===== src/rtl/block_mover_if.sv =====
// block_mover_if: start request, memory port and block handshake bundle of block_mover
interface block_mover_if #(parameter int WORDS = 4, parameter int ADDR_W = 32);
  logic start;
  logic [ADDR_W-1:0] src_addr, dst_addr, mem_address;
  logic [31:0] mem_wrData, mem_rdData;
  logic mem_wr;
  logic [32*WORDS-1:0] blk_out, res_in;
  logic blk_valid, blk_ready, res_valid, res_ready, busy, done;
  modport slave (
    input start, src_addr, dst_addr, mem_rdData, blk_ready, res_in, res_valid,
    output mem_address, mem_wrData, mem_wr, blk_out, blk_valid, res_ready, busy, done
  );
  modport master (
    output start, src_addr, dst_addr, mem_rdData, blk_ready, res_in, res_valid,
    input mem_address, mem_wrData, mem_wr, blk_out, blk_valid, res_ready, busy, done
  );
endinterface


===== src/rtl/block_mover.sv =====
// block_mover: reads a word block from memory, hands it to a consumer and writes the result back
module block_mover #(
  parameter int WORDS = 4,
  parameter int ADDR_W = 32
) (
  input logic clk,
  input logic rst,
  block_mover_if.slave b
);
  localparam int IW = WORDS > 1 ? $clog2(WORDS) : 1;
  typedef enum logic [2:0] {IDLE, READ, PRESENT, WAIT_RES, WRITE, DONE} state_t;
  state_t state;
  logic [IW-1:0] idx;
  logic [ADDR_W-1:0] src, dst;
  logic [31:0] w [WORDS];
  logic last;
  assign last = idx == IW'(WORDS - 1);
  always_ff @(posedge clk or negedge rst)
    if (!rst) begin
      state <= IDLE;
      idx <= '0;
      src <= '0;
      dst <= '0;
      for (int i = 0; i < WORDS; i++) w[i] <= '0;
    end else
      case (state)
        IDLE: if (b.start) begin
          src <= b.src_addr;
          dst <= b.dst_addr;
          idx <= '0;
          state <= READ;
        end
        READ: begin
          w[idx] <= b.mem_rdData;
          idx <= last ? '0 : idx + 1'b1;
          if (last) state <= PRESENT;
        end
        PRESENT: if (b.blk_ready) state <= WAIT_RES;
        WAIT_RES: if (b.res_valid) begin
          for (int i = 0; i < WORDS; i++) w[i] <= b.res_in[32*(WORDS-1-i) +: 32];
          idx <= '0;
          state <= WRITE;
        end
        WRITE: begin
          idx <= last ? '0 : idx + 1'b1;
          if (last) state <= DONE;
        end
        default: state <= IDLE;
      endcase
  // every control output is a pure decode of state/idx, so handshake inputs never reach an output
  always_comb begin
    b.mem_address = state == READ ? src + ADDR_W'(idx) : state == WRITE ? dst + ADDR_W'(idx) : '0;
    b.mem_wrData = state == WRITE ? w[idx] : '0;
    b.mem_wr = state == WRITE;
    b.blk_valid = state == PRESENT;
    b.res_ready = state == WAIT_RES;
    b.busy = state != IDLE;
    b.done = state == DONE;
  end
  for (genvar g = 0; g < WORDS; g++) begin : g_blk
    assign b.blk_out[32*(WORDS-1-g) +: 32] = w[g];
  end
endmodule


===== src/flat_wrapper.sv =====
// flat-port wrapper written by rule: the top's interface ports become plain ports
module block_mover_flat 
#(
  parameter int WORDS = 4,
  parameter int ADDR_W = 32
)
  (clk, rst, b_start, b_src_addr, b_dst_addr, b_mem_rdData, b_blk_ready, b_res_in, b_res_valid, b_mem_address, b_mem_wrData, b_mem_wr, b_blk_out, b_blk_valid, b_res_ready, b_busy, b_done);
  block_mover_if #(.WORDS(WORDS), .ADDR_W(ADDR_W)) b_i ();
  input logic clk;
  input logic rst;
  input wire logic [$bits(b_i.start)-1:0] b_start;
  input wire logic [$bits(b_i.src_addr)-1:0] b_src_addr;
  input wire logic [$bits(b_i.dst_addr)-1:0] b_dst_addr;
  input wire logic [$bits(b_i.mem_rdData)-1:0] b_mem_rdData;
  input wire logic [$bits(b_i.blk_ready)-1:0] b_blk_ready;
  input wire logic [$bits(b_i.res_in)-1:0] b_res_in;
  input wire logic [$bits(b_i.res_valid)-1:0] b_res_valid;
  output wire logic [$bits(b_i.mem_address)-1:0] b_mem_address;
  output wire logic [$bits(b_i.mem_wrData)-1:0] b_mem_wrData;
  output wire logic [$bits(b_i.mem_wr)-1:0] b_mem_wr;
  output wire logic [$bits(b_i.blk_out)-1:0] b_blk_out;
  output wire logic [$bits(b_i.blk_valid)-1:0] b_blk_valid;
  output wire logic [$bits(b_i.res_ready)-1:0] b_res_ready;
  output wire logic [$bits(b_i.busy)-1:0] b_busy;
  output wire logic [$bits(b_i.done)-1:0] b_done;
  assign b_i.start = b_start;
  assign b_i.src_addr = b_src_addr;
  assign b_i.dst_addr = b_dst_addr;
  assign b_i.mem_rdData = b_mem_rdData;
  assign b_i.blk_ready = b_blk_ready;
  assign b_i.res_in = b_res_in;
  assign b_i.res_valid = b_res_valid;
  assign b_mem_address = b_i.mem_address;
  assign b_mem_wrData = b_i.mem_wrData;
  assign b_mem_wr = b_i.mem_wr;
  assign b_blk_out = b_i.blk_out;
  assign b_blk_valid = b_i.blk_valid;
  assign b_res_ready = b_i.res_ready;
  assign b_busy = b_i.busy;
  assign b_done = b_i.done;
  block_mover #(.WORDS(WORDS), .ADDR_W(ADDR_W)) u_core (.clk(clk), .rst(rst), .b(b_i));
endmodule

===== config.mk =====
export PLATFORM = ihp-sg13g2
export DESIGN_NAME = block_mover_flat
export DESIGN_NICKNAME = d
export VERILOG_FILES = /design/src/rtl/block_mover_if.sv /design/src/rtl/block_mover.sv /design/src/flat_wrapper.sv
export SDC_FILE = /design/constraint.sdc
export NUM_CORES = 1
export LEC_CHECK = 0
export BUFFER_PORTS_ARGS = -buffer_cell sg13g2_buf_2
export CAP_MARGIN = 10
export CORE_UTILIZATION = 55
export CTS_BUF_LIST = sg13g2_buf_8
export CTS_CLUSTER_DIAMETER = 100
export CTS_CLUSTER_SIZE = 4
export DETAILED_ROUTE_END_ITERATION = 10
export PLACE_DENSITY = 0.93
export SYNTH_ARGS = -nofsm -noshare
export SYNTH_HDL_FRONTEND = slang
export SYNTH_SLANG_ARGS = --single-unit

===== constraint.sdc =====
create_clock -name clk -period 2.35 [get_ports clk]
set_clock_uncertainty 0.2 [all_clocks]
set_input_delay 0.235 -clock clk [delete_from_list [all_inputs] [get_ports clk]]
set_output_delay 0.235 -clock clk [all_outputs]
set_load 0.01 [all_outputs]

-- Word level (Yosys, flattened, before mapping)
Cells that the tools add are included.
W data, S select, Z words.
- add/subtract/negate cells: 3
- multiply operators: 0
- divide/modulo/power cells: 0
- $lt $le $gt $ge: 2
- eq/ne operators: 11
- shifts and indexed selects: 0
- muxes and demuxes: 21
- bitwise operators: 1
- reduce and logical (&&, ||, !) cells: 10
- operators by type and width (cell ; count):
    $pmux W128 S2 ; 1
    $mux W32 ; 6
    $bwmux W128 ; 1
    $mux W128 ; 1
    $add A32 B2 Y32 ; 2
    $bmux W32 S2 ; 1
    $demux W32 S2 ; 1
    $mux W3 ; 5
    $pmux W3 S5 ; 1
    $eq A3 B2 Y1 const B ; 2
    $eq A3 B3 Y1 const B ; 2
    $mux W2 ; 3
    $ne A2 B2 Y1 const B ; 3
    $pmux W2 S3 ; 1
    $reduce_bool A3 Y1 ; 2
    $reduce_and A5 Y1 ; 1
    $ne A2 B1 Y1 const B ; 2
    $reduce_and A2 Y1 ; 2
    $eq A3 B1 Y1 const B ; 1
    $ge A3 B3 Y1 const B ; 1
    $logic_not A3 Y1 ; 1
    $lt A3 B1 Y1 const B ; 1
    $not A2 Y3 ; 1
    $reduce_and A3 Y1 ; 1
    5 further kinds ; 5
- register bits: 197
- latch bits: 0
- memory bits (writable): 0
- ROM bits: 0
- bits of input ports: 229
- output and inout port bits: 197
- logic and storage cells: 56
- memories: 0

-- Logic depth before layout (Yosys ltp)
- depth in word-level cells: 7
- gate-level depth with buffers: 9
- mapped depth without buffers: 6

-- Worst setup path after synthesis
No wires, ideal clock.
- kind: register to output
- start point: register u_core.src[12]
- end point: output b_mem_address[26]
- arrival: 1286 ps
- required time: 1915 ps
- path slack: 629 ps
- stages on the path, launching flop included: 8
- path buffers: 1
- path through: dfrbpq_1 > buf_8 > nand4_1 > or4_1 > nor4_2 > nand4_1 > mux2_1 > o21ai_1
- word-level cells in the longest chain between the ends: 2
- ends and longest elaborated chain (what ; line ; text):
    start: declaration ; block_mover.sv:14 ; logic [ADDR_W-1:0] src, dst;
    start signal: assignment ; block_mover.sv:28 ; src <= b.src_addr;
    $add A32 B2 Y32 ; block_mover.sv:52 ; b.mem_address = state == READ ? src + ADDR_W'(idx) : state == WRITE ? dst + ADDR_W'(idx) : '0;
    $mux W32 ; block_mover.sv:52 ;
    end: declaration ; flat_wrapper.sv:18 ; output wire logic [$bits(b_i.mem_address)-1:0] b_mem_address;
Every way passes these cells.

-- Worst setup path after layout
- start point: register u_core.state[2]
- end point: register u_core.w, in the netlist u_core.b.blk_out[79]
- word-level cells in the longest chain between the ends: 3
- elaborated cells on any way between the ends: 6
- those cells by class: 3 x eq/ne; 1 x mux; 2 x reduce/logical
- ends and longest elaborated chain (what ; line ; text):
    start: declaration ; block_mover.sv:12 ; state_t state;
    start signal: assignment ; block_mover.sv:20 ; state <= IDLE;
    start signal: assignment ; block_mover.sv:31 ; state <= READ;
    start signal: assignment ; block_mover.sv:36 ; if (last) state <= PRESENT;
    $eq A3 B2 Y1 / $eq A3 B1 Y1 (equally long branches) ; block_mover.sv:26 ; case (state)
    $ne A2 B2 Y1 (no source line) / $reduce_bool A2 Y1 (equally long branches) ; n/a ;
    $reduce_and A2 Y1 (no source line) ; n/a ;
    end signal: indexed assignment ; block_mover.sv:34 ; w[idx] <= b.mem_rdData;
    end: declaration ; block_mover.sv:15 ; logic [31:0] w [WORDS];
Several ways; a longest one is shown, not always the timed one.
A chain may end at the register's enable or synchronous reset.

==> flow_summary.toml <==
[finish]
final_nets = 2206
syn2layout_area_growth_pct = 46.9
utilization_pct = 82.3
fin_area_mm2 = 0.0299
drive_gt1_share_pct = 25.8
num-fill-cells = 1042
final_cell_mix = "442 x buf_2, 253 x dlygate4sd3_1, 197 x dfrbpq_1, 168 x o21ai_1, 148 x buf_1"
final_common_cell = "buf_2"

[cts]
cts_root_buf = "buf_8"
cts_tree = "done"
cts.sink_count = 197
path_clk_slew_ps = 30
cts_max_path_buffers = 3
clock_latency_ps = 300
htree_levels = 5
cts_made_buffers = 49

[synthesis]
synthCells = 1192
ys_ff_latch = 197
syn_avg_cell_area_um2 = 17.1
synth_cell_types = 36
yosysTopAreaCell = "dfrbpq_1"
synthTopCellsByArea = "dfrbpq_1 47%, o21ai_1 7.5%, a22oi_1 7.0%"
ys_seq_area_share_pct = 47.5
yosysTopAreaCellShare_pct = 47.5
synthesis.area_mm2 = 0.0203
yosys_most_used_dff = "dfrbpq_1"
yosysWarnings = 1
syn_nets = 1421

[hold_path]
hp-class = "input port to register"

[timing]
min_period_over_period_pct = 101
period_needed_ps = 2360
drv_fanout = 1
finalSetupViolations = 1
hold_viol_final = 0
slew_viol_final = 0
max_slew_margin_pct = 69.9
worstMarginPinSlew_ps = 754
timing.fmax_mhz = 423
timing.final.ws_setup_ps = -11.8

[worst_setup_path]
rr_worst_depth = 10
endpoint = "u_core.b.blk_out[79]"
rr_endpoint = "u_core.b.blk_out[79]"
worstReg2RegStart = "u_core.state[2]"
cpMostUsedCell = "buf_1"
path_depth = 10
setup.worst_path.start = "u_core.state[2]"
critPathKind = "register to register"
cp_cell_sequence = "nor2b_2 -> nand2_2 -> inv_2 -> buf_4 -> buf_1 -> buf_1 -> buf_2 -> a22oi_1 -> dlygate4sd3_1 -> o21ai_1"
worstSetupEndpointType = "register"
slowest_delay_ps = 430
worstSetupStartpointType = "register"
cp.required_ps = 2300
path_max_fanout = 8
cpMaxStageDelayCell = "dlygate4sd3_1"
r2r_slack_ps = -10
crit_family = "buffers and inverters"
arrival_ps = 2320
critPathBufInv = 6

[global_route]
gr-usage-all-layers_pct = 20.0
grt_pass1_vias = 13800
grt_max_degree = 17
antenna_found_initial = 1
grt_pass1_wl_um = 115000
overflow = 0

[floorplanning]
n_tap_cell = 0
row_count = 50
initial_core_util_pct = 56.1
pin_count = 426
die_w_um = 227
die_area_mm2 = 0.0517
core_mm2 = 0.0363
die_h_um = 227

[status]
violations = "fanout limit, setup timing"
status = "complete, but fails checks"

[routing]
wirelength_um = 85900
wl_per_cell_um = 43.4
highest_layer = "Metal5"
vias = 15000
wl_metal2_um = 35300
dr.pass1.iters = 5
drc = 0
final_antenna_net_count = 0
wl_metal3_um = 34500
drtIter0Drc = 2132
route.metal4.wl_um = 15100
vias_per_cell = 7.56

[placed_design]
numPortBuffers = 425
dpl_cell_area_mm2 = 0.0244
place.gp.congestion = 0.655
dpl.hpwl_um = 49100

[power_and_ir_drop]
power.density_mw_per_mm2 = 646
power.leakage_nw = 751
peakVddDrop_mv = 10.0

[flow_run]
max_cap_viol_count = 0
==> registers in the layout (all words and copies together), names as in the netlist <==
name and cells:
u_core.b.blk_out 128, u_core.dst 32, u_core.idx 2, u_core.src 32, u_core.state 3
==> cell usage after synthesis, types with 3 or more instances <==
cell	count
o21ai_1	168
nand4_1	17
nand2b_1	75
nor4_1	9
a22oi_1	132
buf_1	79
and2_1	39
nor3_1	7
mux2_1	70
xnor2_1	35
nand2_1	116
and4_1	3
buf_4	5
and3_1	7
a21oi_1	10
dfrbpq_1	197
nand3_1	22
nor2b_1	9
a21o_1	3
inv_1	80
nor2_1	22
xor2_1	18
buf_8	5
buf_2	21
mux4_1	32
==> worst min path at each step <==
stage,from,end,cells after the start
floorplan,u_core.b.blk_out[64],u_core.b.blk_out[64],2
global placement,u_core.b.blk_out[1],u_core.b.blk_out[1],2
finish,b_res_in[61],u_core.b.blk_out[61],4
global route,b_mem_rdData[21],u_core.b.blk_out[117],3
detailed placement,u_core.b.blk_out[6],u_core.b.blk_out[6],2
CTS,b_res_in[95],u_core.b.blk_out[95],3
==> cell families (layout without fill, tap and decap cells) <==
kind of cell	Yosys count	after routing	share of synthesized area [%]
AND/OR/NAND/NOR	332	332	14.2
AO/OA/AOI/OAI	315	315	15.3
flip-flops	197	197	47.5
buffers and inverters	192	980	6.94
multiplexers	103	103	12.3
XOR/XNOR	53	53	3.78
other	0	1	0
==> area by class of cell <==
cell class | count | area (um^2) | share of cell area (%)
inverter | 81 | 443 | 1.48
sequential | 197 | 9650 | 32.3
antenna | 1 | 5.44 | 0.0182
clock buffer | 49 | 1160 | 3.87
multi-input combinational | 803 | 9350 | 31.3
timing repair buffer | 845 | 9240 | 30.9
clock inverter | 5 | 27.2 | 0.0911
==> worst reg2reg max path, stage delays in order (launching register included) <==
cell and delay [ps]:
dfrbpq_1 230, nor2b_2 120, nand2_2 140, inv_2 130, buf_4 160, buf_1 170
buf_1 190, buf_2 180, a22oi_1 130, dlygate4sd3_1 430, o21ai_1 130
==> metrics by stage <==
step | setup TNS [ps] | cells | setup WS (ps) | hold slack [ps] | power [mW]
floorplan | 0 | 1192 | 629 | 97.2 | 11.9
global placement | 0 | 1659 | 389 | 84.9 | 14.4
detailed placement | 0 | 1659 | 281 | 91.8 | 14.7
CTS | 0 | 1964 | 16.9 | 0.540 | 17.9
global route | -407 | 1981 | -66.4 | 8.62 | 19.8
finish | -11.8 | 1981 | -11.8 | 25.8 | 19.3
==> layer usage <==
metal / vias to the layer above / GRT usage (%)
Metal1: 5956 / -
Metal2: 6971 / 49.0
Metal3: 1849 / 28.6
Metal4: 195 / 4.65
Metal5: - / 0.149
==> report_power, final <==
group | total [mW] | internal (mW) | switching [mW]
logic | 8.53 | 3.83 | 4.70
clock network | 2.59 | 1.54 | 1.05
registers | 8.19 | 6.84 | 1.35
total | 19.3 | 12.2 | 7.11
==> what timing repair did <==
action | in CTS | in global routing
pin swaps | 1 | 4
setup buffers | 3 | 11
resized for setup | 1 | 17
hold buffers | 248 | 5
setup endpoints to repair | 3 | 77
endpoints found under the hold margin | 177 | 4
Power figures use the tool's default switching activity.
